==> config.mk <==
export PLATFORM = ihp-sg13g2
export DESIGN_NAME = bus_target
export DESIGN_NICKNAME = d
export VERILOG_FILES = /design/src/rtl/bus_target_pkg.sv /design/src/rtl/bus_target_mem.sv /design/src/rtl/bus_target.sv
export SDC_FILE = /design/constraint.sdc
export NUM_CORES = 1
export LEC_CHECK = 0
export ABC_AREA = 0
export BUFFER_PORTS_ARGS = -buffer_cell sg13g2_buf_1
export CORE_MARGIN = 20
export CORE_UTILIZATION = 45
export CTS_CLUSTER_SIZE = 5
export DETAILED_ROUTE_END_ITERATION = 6
export MAX_ROUTING_LAYER = Metal4
export PLACE_DENSITY = 0.71
export SLEW_MARGIN = 15
export SYNTH_ARGS = -nofsm -noshare
export SYNTH_HDL_FRONTEND = slang
export SYNTH_SLANG_ARGS = --single-unit
==> constraint.sdc <==
create_clock -name clk -period 7.15 [get_ports clk]
set_input_delay 1.0725 -clock clk [delete_from_list [all_inputs] [get_ports clk]]
set_output_delay 1.0725 -clock clk [all_outputs]
set_load 0.01 [all_outputs]
==> src/rtl/bus_target_pkg.sv <==
// Shared definitions for the bus_target memory responder: FSM encoding,
// default bus widths and the memory-mapped I/O port address.
package bus_target_pkg;

  localparam int ADDR_W_DEF = 5;
  localparam int DATA_W_DEF = 8;

  localparam logic [4:0] IO_ADDR = 5'h1F;

  typedef enum logic [1:0] {
    S_IDLE     = 2'b00,
    S_WAIT     = 2'b01,
    S_RESP     = 2'b10,
    S_ERR_HOLD = 2'b11
  } state_t;

endpackage

==> src/rtl/bus_target_mem.sv <==
// Resettable register array for bus_target: one synchronous write port and
// one combinational read port. Every word clears on reset.
module bus_target_mem
  import bus_target_pkg::*;
#(
  parameter int ADDR_W = ADDR_W_DEF,
  parameter int DATA_W = DATA_W_DEF
) (
  input  logic              clk,
  input  logic              rst,
  input  logic              i_we,
  input  logic [ADDR_W-1:0] i_waddr,
  input  logic [DATA_W-1:0] i_wdata,
  input  logic [ADDR_W-1:0] i_raddr,
  output logic [DATA_W-1:0] o_rdata
);

  localparam int DEPTH = 1 << ADDR_W;

  logic [DATA_W-1:0] r_mem [DEPTH];

  // Storage: clear all words on reset, otherwise write on the strobe.
  always_ff @(posedge clk or posedge rst) begin
    if (rst) begin
      for (int i = 0; i < DEPTH; i++) r_mem[i] <= '0;
    end else if (i_we) begin
      r_mem[i_waddr] <= i_wdata;
    end
  end

  assign o_rdata = r_mem[i_raddr];

endmodule

==> src/rtl/bus_target.sv <==
// Memory-side responder for the accumulator CPU bus. Reads complete after
// RD_LAT wait cycles, writes complete in one cycle, and protocol violations
// raise a one-cycle err pulse.
// Optional feature: define BUS_TARGET_IO_EN to map an output port register
// (io_out) at IO_ADDR; writes there update both io_out and the memory word.
module bus_target
  import bus_target_pkg::*;
#(
  parameter int RD_LAT = 1,
  parameter int ADDR_W = ADDR_W_DEF,
  parameter int DATA_W = DATA_W_DEF
) (
  input  logic              clk,
  input  logic              rst,
  input  logic              rd,
  input  logic              wr,
  input  logic [ADDR_W-1:0] addr,
  input  logic [DATA_W-1:0] wdata,
  output logic [DATA_W-1:0] rdata,
  output logic              rdata_oe,
  output logic              busy,
  output logic              err
`ifdef BUS_TARGET_IO_EN
  ,
  output logic [DATA_W-1:0] io_out
`endif
);

  localparam logic [1:0] LAT_CNT = 2'(RD_LAT);

  state_t            r_state;
  state_t            w_state_nxt;
  logic [1:0]        r_cnt;
  logic [1:0]        w_cnt_nxt;
  logic [ADDR_W-1:0] r_addr;
  logic [DATA_W-1:0] r_rdata;
  logic              r_oe;
  logic              w_oe_nxt;
  logic              r_err;
  logic              w_err_nxt;
  logic              w_latch;
  logic              w_cap;
  logic              w_we;
  logic [ADDR_W-1:0] w_rd_addr;
  logic [DATA_W-1:0] w_mem_rdata;
  logic [DATA_W-1:0] w_rd_val;

  // A zero-latency read captures in IDLE from the live address; otherwise
  // the address latched at the start of the read is used.
  assign w_rd_addr = (r_state == S_IDLE) ? addr : r_addr;

  bus_target_mem #(
    .ADDR_W (ADDR_W),
    .DATA_W (DATA_W)
  ) u_mem (
    .clk     (clk),
    .rst     (rst),
    .i_we    (w_we),
    .i_waddr (addr),
    .i_wdata (wdata),
    .i_raddr (w_rd_addr),
    .o_rdata (w_mem_rdata)
  );

`ifdef BUS_TARGET_IO_EN
  localparam logic [ADDR_W-1:0] IO_A = ADDR_W'(IO_ADDR);

  logic [DATA_W-1:0] r_io;

  // Output port register, written alongside the memory word at IO_A.
  always_ff @(posedge clk or posedge rst) begin
    if (rst) r_io <= '0;
    else if (w_we && (addr == IO_A)) r_io <= wdata;
  end

  assign io_out   = r_io;
  assign w_rd_val = (w_rd_addr == IO_A) ? r_io : w_mem_rdata;
`else
  assign w_rd_val = w_mem_rdata;
`endif

  // FSM state register.
  always_ff @(posedge clk or posedge rst) begin
    if (rst) r_state <= S_IDLE;
    else     r_state <= w_state_nxt;
  end

  // Next-state and transaction control; a write during a read is dropped
  // and flagged but does not disturb the read in progress.
  always_comb begin
    w_state_nxt = r_state;
    w_cnt_nxt   = r_cnt;
    w_oe_nxt    = r_oe;
    w_err_nxt   = 1'b0;
    w_latch     = 1'b0;
    w_cap       = 1'b0;
    w_we        = 1'b0;
    case (r_state)
      S_IDLE: begin
        if (rd && wr) begin
          w_err_nxt   = 1'b1;
          w_state_nxt = S_ERR_HOLD;
        end else if (rd) begin
          w_latch = 1'b1;
          if (RD_LAT == 0) begin
            w_cnt_nxt   = 2'd0;
            w_cap       = 1'b1;
            w_oe_nxt    = 1'b1;
            w_state_nxt = S_RESP;
          end else begin
            w_cnt_nxt   = LAT_CNT;
            w_state_nxt = S_WAIT;
          end
        end else if (wr) begin
          w_we = 1'b1;
        end
      end
      S_WAIT: begin
        if (wr) w_err_nxt = 1'b1;
        if (!rd) begin
          w_err_nxt   = 1'b1;
          w_cnt_nxt   = 2'd0;
          w_state_nxt = S_IDLE;
        end else if (r_cnt <= 2'd1) begin
          w_cnt_nxt   = 2'd0;
          w_cap       = 1'b1;
          w_oe_nxt    = 1'b1;
          w_state_nxt = S_RESP;
        end else begin
          w_cnt_nxt = r_cnt - 2'd1;
        end
      end
      S_RESP: begin
        if (wr) w_err_nxt = 1'b1;
        if (!rd) begin
          w_oe_nxt    = 1'b0;
          w_state_nxt = S_IDLE;
        end
      end
      S_ERR_HOLD: begin
        if (!rd && !wr) w_state_nxt = S_IDLE;
      end
      default: w_state_nxt = S_IDLE;
    endcase
  end

  // Transaction registers: wait counter, latched address, read data, flags.
  always_ff @(posedge clk or posedge rst) begin
    if (rst) begin
      r_cnt   <= 2'd0;
      r_addr  <= '0;
      r_rdata <= '0;
      r_oe    <= 1'b0;
      r_err   <= 1'b0;
    end else begin
      r_cnt <= w_cnt_nxt;
      r_oe  <= w_oe_nxt;
      r_err <= w_err_nxt;
      if (w_latch) r_addr  <= addr;
      if (w_cap)   r_rdata <= w_rd_val;
    end
  end

  assign rdata    = r_rdata;
  assign rdata_oe = r_oe;
  assign err      = r_err;
  assign busy     = (r_state != S_IDLE);

endmodule

== Yosys cells after proc, flatten, opt, wreduce, memory -nomap -nowiden ==
Cells that the tools add are included.

* Input port bits: 17
* Output and inout port bits: 11
* Word-level logic and storage cells: 103
* Bits in registers: 275

* Bitwise operators: 2
* Eq/ne operators: 11
* Magnitude comparators: 4
* Muxes and demuxes: 35
* Reductions and logical operators: 12
* Add/sub/neg operators: 1

{| class="wikitable"
|+ Operator list
! cell !! count
|-
| $bwmux W256 || 1
|-
| $bmux W8 S5 || 1
|-
| $demux W8 S5 || 1
|-
| $mux W8 || 3
|-
| $mux W2 || 9
|-
| $mux W1 || 15
|-
| $ge A6 B6 Y1 const B || 2
|-
| $ne A2 B2 Y1 const B || 6
|-
| $not A5 Y6 || 2
|-
| $pmux W2 S4 || 1
|-
| $reduce_and A4 Y1 || 2
|-
| $lt A6 B1 Y1 const B || 1
|-
| $reduce_bool A2 Y1 || 3
|-
| $mux W5 || 1
|-
| $eq A2 B2 Y1 const B || 2
|-
| $pmux W2 S2 || 1
|-
| $logic_and A1 B1 Y1 || 3
|-
| $ne A3 B2 Y1 const B || 1
|-
| $ne A3 B3 Y1 const B || 1
|-
| $pmux W1 S3 || 1
|-
| $reduce_and A3 Y1 || 1
|-
| $eq A2 B1 Y1 const B || 1
|-
| $le A2 B1 Y1 const B || 1
|-
| $logic_not A1 Y1 || 2
|-
| 3 further kinds || 3
|}

== Depth between registers and ports, before layout ==
Gate-level depths: netlist (run 1).

* Word-level depth: 6
* Gate-level depth with buffers: 12
* Gate-level depth less buffers: 7

== By module ==
Synthesis (run 1) repeated with hierarchy kept, for this count alone.

* Cells, all modules: 870
* Area total of the unflattened synthesis: 24323.8 um^2

{| class="wikitable"
|+ Modules (own cells, without submodules)
! module !! times used !! sequential area each (um^2) !! area an instance (um^2) !! cells each
|-
| bus_target_mem || 1 || 12541.1 || 22694.5 || 797
|-
| bus_target || 1 || 930.8 || 1629.3 || 73
|}

== Least setup slack after synthesis (run 1) ==
Ideal clock, no wire load.

* Path type: input to register
* From: input port addr[1]
* To: register r_rdata[6], in the netlist rdata[6]
* Data arrival time: 2.012 ns
* Setup slack: 5.007 ns
* Data required time: 7.019 ns
* Library setup time: 0.131 ns
* Buffers on the path: 3
* Cell stages on the path: 8
* Path through: buf_2 inv_1 mux2_1 buf_4 buf_4 mux4_1 a22oi_1 nand4_1

* Cells in the longest elaborated chain, start to end: 5

{| class="wikitable"
|+ RTL lines
! item !! RTL line !! RTL
|-
| start, declared || bus_target.sv:17 || <nowiki>input logic [ADDR_W-1:0] addr,</nowiki>
|-
| $mux W5 || bus_target.sv:50 || <nowiki>assign w_rd_addr = (r_state == S_IDLE) ? addr : r_addr;</nowiki>
|-
| $not A5 Y6 (not written as such) || bus_target_mem.sv:31 || <nowiki>assign o_rdata = r_mem[i_raddr];</nowiki>
|-
| $bmux W8 S5 || bus_target_mem.sv:31 ||
|-
| $mux W8 (not written as such) (2 in a row) || bus_target_mem.sv:31 ||
|-
| end signal, assigned || bus_target.sv:160 || <nowiki>if (w_cap) r_rdata <= w_rd_val;</nowiki>
|-
| end, declared || bus_target.sv:36 || <nowiki>logic [DATA_W-1:0] r_rdata;</nowiki>
|}

No other way between the ends. The select of a mux whose other input is x is not followed.
A chain may end at the register's enable or synchronous reset.

== Final worst setup path (run 1) ==
* From: input port addr[1]
* To: register r_rdata[0], in the netlist rdata[0]

The elaborated chain is that of the path after synthesis.

==> results of run 1 <==
## critical path: cells and delay by family
kind | cells | cell delay [ps]
muxes | 2 | 520
buffers and inverters | 5 | 1110
AOI/OAI and AO/OA | 2 | 240
and+or+nand+nor | 1 | 110
## registers in the layout, indices dropped and copies added (netlist names)
signal,count
rdata_oe,1
err,1
r_addr,5
r_state,2
rdata,8
r_cnt,2
u_mem.r_mem,256
## power by group through the flow
stage          logic, mW  clock network [mW]  registers (mW)
2_1_floorplan      0.907                   0            2.54
3_3_place_gp        1.08                   0            2.55
3_5_place_dp        1.09                   0            2.55
4_1_cts             1.10                1.75            2.54
5_1_grt             1.18                1.81            2.55
6_report            1.11                1.75            2.53
## metrics by stage
step,worst slack [ps],std cells,hold slack [ps]
CTS,4300,1260,303
floorplan,1230,1154,279
global route,4180,1260,319
detailed placement,3940,1195,296
finish,4280,1260,301
global placement,4020,1195,292
## final cells by class
type / count / share of cell area [%]
repair buffers: 154 / 4.08
inverters: 83 / 1.70
clock buffers: 65 / 10.0
multi-input cells: 683 / 35.0
flip-flops and latches: 275 / 49.2
## worst max path at each step
stage             from  slack, ps  cells after the start       end
2_1_floorplan      rst       1230                      1       err
3_3_place_gp   addr[1]       4020                     10  rdata[0]
3_5_place_dp   addr[1]       3940                     10  rdata[0]
4_1_cts        addr[1]       4300                     10  rdata[0]
5_1_grt        addr[1]       4180                     10  rdata[0]
6_report       addr[1]       4280                     10  rdata[0]
## metal layers
layer / vias to the layer above / part of all wire [%] / global-route usage (%)
Metal5: - / 0 / -
Metal4: 0 / 4.4 / 0.459
Metal3: 264 / 46 / 13.6
Metal2: 4427 / 49 / 19.6
Metal1: 4479 / - / -
## Yosys cell counts (19+ instances only)
master	instances	area, µm²
nor2_1	20	145
o21ai_1	55	499
buf_4	31	450
buf_1	47	341
dfrbpq_1	275	13500
inv_1	82	446
a22oi_1	40	434
nand2_1	115	835
a21oi_1	19	172
nand3_1	38	345
buf_2	26	236
mux4_1	33	1260
mux2_1	268	4860
## kinds of logic after synthesis
kind of cell / synth area share, %
multiplexers: 24.7
flip-flops: 54.4
AND/OR/NAND/NOR: 8.94
buffers and inverters: 6.96
AO/OA/AOI/OAI: 5.03
## placed cells by master (no fill, tap or decap), types with 15 or more instances in the layout
cell,netlist,routed
nor2_1,20,20
nand3_1,38,38
mux2_1,268,268
a21oi_1,19,19
nor3_1,15,15
o21ai_1,55,55
mux4_1,33,33
buf_1,47,154
a22oi_1,40,40
inv_1,82,82
nand2_1,115,115
dfrbpq_1,275,275
buf_16,1,56
==> impl_metrics.py, run 1 <==
metrics = {
    "outcome": {
        "status": "finished clean",
    },
    "timing": {
        "timing.max_slew.rel_slack_pct": 64.9,
        "final-hold-violation-count": 0,
        "number_of_max_fanout_violations_in_the_final_report": 0,
        "tns_ps": 0,
        "tightest_slew_ps": 880,
        "min_period_ps": 2870,
        "layout_worst_path_cycle_share_pct": 40.2,
        "grt_setup_unrepaired": "false",
        "number_of_setup_violations_in_the_final_report": 0,
        "timing_max_transition_violations_final": 0,
        "skew_ps": 14.7,
        "max_freq_ghz": 0.348,
    },
    "drt": {
        "metal2_wire_length_mm": 23.7,
        "drcViolationCount": 0,
        "wl_per_cell_um": 38.2,
        "wl_metal4_mm": 2.12,
        "metal3RoutedLength_mm": 22.3,
        "route.antenna.remaining_nets": 0,
        "detail_route.iter0.violations": 406,
        "routed_via_density": 7.28,
        "vias": 9170,
        "drt_wl_total_mm": 48.2,
        "detailedRoute.firstPassIterationCount": 4,
    },
    "clock_tree": {
        "clock_tree_buf_depth": 3,
        "cts.htree.levels": 3,
        "postCtsResizedCells": 0,
        "cts_num_sinks": 275,
        "clk-insertion-delay-late_ps": 330,
        "holdBufCountCts": 0,
        "cts.clk_slew.worst_paths_ps": 20,
        "tritoncts": "done",
        "clk_root_buffer_cell": "buf_8",
        "cts-buffers-inserted": 64,
        "postCtsSetupRepairBufs": 0,
    },
    "cells_and_area": {
        "design.final.nets": 1278,
        "share_of_layout_cells_above_drive_strength_1_pct": 6.27,
        "final_core_util_pct": 50.7,
        "ff_latch_area_um2": 13500,
        "synthToLayoutAreaGrowth_pct": 10.5,
        "antenna_cells": 0,
        "nFillCells": 2792,
        "multi_input_area_um2": 9580,
        "total_non_filler_cell_area_in_the_finished_layout_um2": 27400,
    },
    "yosys": {
        "mapped_area_um2": 24800,
        "syn-instance-count": 1154,
        "syn-num-nets": 1171,
        "synthFlopType": "dfrbpq_1",
        "synth.ff_latch_count": 275,
        "synth.yosys.seq_area_share_pct": 54.4,
        "synth.distinct_cells": 31,
        "synth.yosys.warnings": 1,
        "synth.avg_cell_area_um2": 21.5,
    },
    "setup_path": {
        "critical_path.slowest_cell": "buf_1",
        "timing.critical_path.mode_cell": "buf_1",
        "cp_data_required_time_ps": 7350,
        "critPathCaptureType": "flop",
        "worst-setup-path-type": "input pin to flop",
        "ff2ff_path_depth": 11,
        "critPathMaxStageDelay_ps": 300,
        "worstPathArrival_ps": 3070,
        "critical_path.max_fanout": 8,
        "reg2reg_to": "rdata[0]",
        "worstPathCellList": "buf_1 > mux2_1 > buf_1 > buf_1 > buf_1 > buf_1 > mux4_1 > or2_1 > a221oi_1 > o21ai_1",
        "worstSetupStartpointType": "input pin",
        "r2r_slack_ps": 4610,
        "worstReg2RegStart": "r_state[0]",
    },
    "flow_run": {
        "max_cap_viols": 0,
    },
    "power": {
        "leakage_nw": 1870,
        "share_comb_of_total_power_pct": 20.5,
        "reported_net_switching_power_mw": 1.18,
        "internal_power_mw": 4.21,
        "post_route_total_power_mw": 5.39,
        "p_sw_share_pct": 21.9,
        "power_density_nw_per_um2": 197,
        "portion_of_total_power_attributed_to_the_clock_network_pct": 32.5,
        "worst_ir_drop_vdd_mv": 3.35,
        "sequentialPowerShare_pct": 47.0,
    },
    "floorplanning": {
        "die_height_um": 275,
        "rows": 61,
        "floorplan.die.width_um": 275,
        "initial_utilization_pct": 45.9,
        "design.die.area_um2": 75400,
        "floorplan.io_pins": 28,
        "tap-cell-count": 0,
        "core-area_um2": 54000,
    },
    "place": {
        "finalWeightedCongestion": 0.602,
        "detailed_place.area_um2": 24600,
        "dp_hpwl_mm": 35.4,
        "port_buffers": 27,
    },
    "hold_path": {
        "min-delay-path-class": "flop to flop",
        "min_to": "u_mem.r_mem[23]",
        "hold_path_startpoint": "u_mem.r_mem[23]",
        "hold-path-cell-count": 2,
    },
    "grt": {
        "vias_in_the_first_global_route": 9699,
        "grt_first_pass_wirelength_mm": 72.7,
        "grt_max_degree": 9,
        "grt_use_total_pct": 11.4,
        "grt_remaining_overflow": 0,
        "initial_antenna_violation_count": 0,
    },
}
No activity file was read; power rests on OpenSTA's default activity.
==> run 2, diff against run 1 <==
==> constraint.sdc (replaced) <==
create_clock -name clk -period 2.94 [get_ports clk]
set_input_delay 0.441 -clock clk [delete_from_list [all_inputs] [get_ports clk]]
set_output_delay 0.441 -clock clk [all_outputs]
set_load 0.01 [all_outputs]
==> run 2 against run 1 <==
Total power is 140% higher. Clock power grew 140%. Clock-buffer cell count stayed put. Flip-flop and latch count stayed put. Die area unchanged. Cell area rose by 0.44%. Via count is 1.2% higher. Critical endpoint is now rdata[2].
==> impl_metrics.py, run 2 (same netlist as run 1, synthesis figures left out) <==
metrics = {
    "clock_tree": {
        "postCtsResizedCells": 0,
        "tritoncts": "done",
        "clock_tree_buf_depth": 3,
        "cts.htree.levels": 3,
        "clk-insertion-delay-late_ps": 330,
        "cts-buffers-inserted": 64,
        "cts_num_sinks": 275,
        "cts.clk_slew.worst_paths_ps": 20,
        "clk_root_buffer_cell": "buf_8",
        "holdBufCountCts": 0,
        "postCtsSetupRepairBufs": 0,
    },
    "setup_path": {
        "worstReg2RegStart": "r_state[0]",
        "critPathCaptureType": "flop",
        "cp_data_required_time_ps": 3140,
        "critical_path_buf_inv_count": 4,
        "setup.worst_path.end": "rdata[2]",
        "worstPathArrival_ps": 2490,
        "reg2reg_to": "rdata[2]",
        "crit_cells": 10,
        "worst-setup-path-type": "flop to flop",
        "critical_path.slowest_cell": "mux2_1",
        "worstSetupStartpointType": "flop",
        "critPathLaunch": "r_state[0]",
        "ff2ff_path_depth": 10,
        "critical_path.max_fanout": 8,
        "critPathMaxStageDelay_ps": 350,
        "r2r_slack_ps": 640,
        "timing.critical_path.mode_cell": "buf_1",
        "worstPathCellList": "nor2_2 > inv_8 > buf_1 > buf_1 > mux2_1 > buf_1 > mux4_1 > nor3_1 > or4_1 > a221oi_1",
        "worst_path_dominant_cell_family": "buffers and inverters",
    },
    "timing": {
        "tns_ps": 0,
        "grt_setup_unrepaired": "false",
        "max_freq_ghz": 0.435,
        "tightest_slew_ps": 678,
        "finalWorstSetupSlack_ps": 643,
        "layout_worst_path_cycle_share_pct": 78.1,
        "timing.max_slew.rel_slack_pct": 73.0,
        "skew_ps": 9.22,
        "number_of_max_fanout_violations_in_the_final_report": 0,
        "min_period_ps": 2300,
        "number_of_setup_violations_in_the_final_report": 0,
        "timing_max_transition_violations_final": 0,
        "final-hold-violation-count": 0,
    },
    "cells_and_area": {
        "layout.cells.non_filler": 1272,
        "largest_register_ffs": 256,
        "nFillCells": 2783,
        "share_of_layout_cells_above_drive_strength_1_pct": 6.84,
        "synthToLayoutAreaGrowth_pct": 11.0,
        "design.final.nets": 1290,
        "largest_register_by_flop_count": "u_mem.r_mem",
        "most-common-layout-cells": "275 x dfrbpq_1, 268 x mux2_1, 159 x buf_1",
        "most_frequent_standard_cell_in_the_layout_excluding_fill_and_tap_cells": "dfrbpq_1",
        "total_non_filler_cell_area_in_the_finished_layout_um2": 27500,
        "antenna_cells": 0,
    },
    "grt": {
        "vias_in_the_first_global_route": 9838,
        "grt_remaining_overflow": 0,
        "grt_use_total_pct": 11.6,
        "grt_first_pass_wirelength_mm": 73.9,
        "grt_max_degree": 9,
        "initial_antenna_violation_count": 0,
    },
    "flow_run": {
        "max_cap_viols": 0,
    },
    "drt": {
        "highest_routed_layer": "Metal4",
        "vias": 9276,
        "metal2_wire_length_mm": 24.4,
        "route.antenna.remaining_nets": 0,
        "metal3RoutedLength_mm": 23.0,
        "drcViolationCount": 0,
        "wl_per_cell_um": 38.4,
        "detail_route.iter0.violations": 573,
        "drt_wl_total_mm": 48.8,
        "detailedRoute.firstPassIterationCount": 4,
        "routed_via_density": 7.29,
        "wl_metal4_mm": 1.47,
    },
    "place": {
        "dp_hpwl_mm": 36.3,
        "finalWeightedCongestion": 0.591,
        "dpl_worst_slack_ps": 698,
        "numPlacedInstances": 1207,
        "detailed_place.area_um2": 24800,
        "port_buffers": 27,
    },
    "power": {
        "portion_of_total_power_attributed_to_the_clock_network_pct": 32.4,
        "leakage_nw": 1870,
        "reported_net_switching_power_mw": 2.90,
        "post_route_total_power_mw": 13.2,
        "p_sw_share_pct": 22.1,
        "share_comb_of_total_power_pct": 20.6,
        "worst_ir_drop_vdd_mv": 24.5,
        "power_density_nw_per_um2": 478,
        "sequentialPowerShare_pct": 47.0,
        "internal_power_mw": 10.2,
    },
    "outcome": {
        "status": "finished clean",
    },
    "hold_path": {
        "min-delay-path-class": "flop to flop",
        "hold-path-cell-count": 2,
    },
    "floorplanning": {
        "core-area_um2": 54000,
        "design.die.area_um2": 75400,
        "tap-cell-count": 0,
        "initial_utilization_pct": 45.9,
        "floorplan.die.width_um": 275,
        "die_height_um": 275,
        "rows": 61,
        "floorplan.io_pins": 28,
    },
}
-- run 2: changes by cell type in the layout (fill, tap and decap cells not counted), sizes merged --
cell and change:
buf +12
-- run 2: power groups by stage --
| stage | clock, mW | combinational, mW | sequential, mW |
|---|---|---|---|
| after global routing | 4.40 | 2.89 | 6.23 |
| after floorplan | 0 | 2.20 | 6.11 |
| final | 4.25 | 2.71 | 6.18 |
| after CTS | 4.26 | 2.68 | 6.18 |
| after detailed placement | 0 | 2.66 | 6.22 |
| after global placement | 0 | 2.63 | 6.21 |
-- run 2: area by class of cell --
cell class                 count  area [µm²]  share of cell area, %
multi-input combinational    683        9580                   34.8
clock buffer                  65        2750                   10.0
sequential                   275       13500                   49.0
inverter                      83         470                   1.71
timing repair buffer         166        1230                   4.48
-- run 2: how the worst min path moves through the flow --
stage / from / to / slack [ps]
2_1_floorplan: u_mem.r_mem[152] / u_mem.r_mem[152] / 280
3_3_place_gp: u_mem.r_mem[132] / u_mem.r_mem[132] / 290
3_5_place_dp: u_mem.r_mem[132] / u_mem.r_mem[132] / 290
4_1_cts: u_mem.r_mem[132] / u_mem.r_mem[132] / 300
5_1_grt: wdata[4] / u_mem.r_mem[156] / 300
6_report: u_mem.r_mem[156] / u_mem.r_mem[156] / 300
-- run 2: per-stage QoR --
step | utilization, % | hold WS [ps]
2_1_floorplan | - | 279
3_3_place_gp | 45.8 | 291
3_5_place_dp | 45.8 | 294
4_1_cts | 50.9 | 302
5_1_grt | 50.9 | 299
6_report | 50.9 | 300
-- run 2: tightest hold or removal path, cell delays in order, from the launching register on --
cell and delay (ps):
dfrbpq_1 160, inv_1 40, o21ai_1 60
-- run 2: layer usage --
| layer | GRT usage, % | up-vias |
|---|---|---|
| Metal5 | - | - |
| Metal2 | 19.8 | 4533 |
| Metal1 | - | 4511 |
| Metal4 | 0.0907 | 0 |
| Metal3 | 14.1 | 232 |
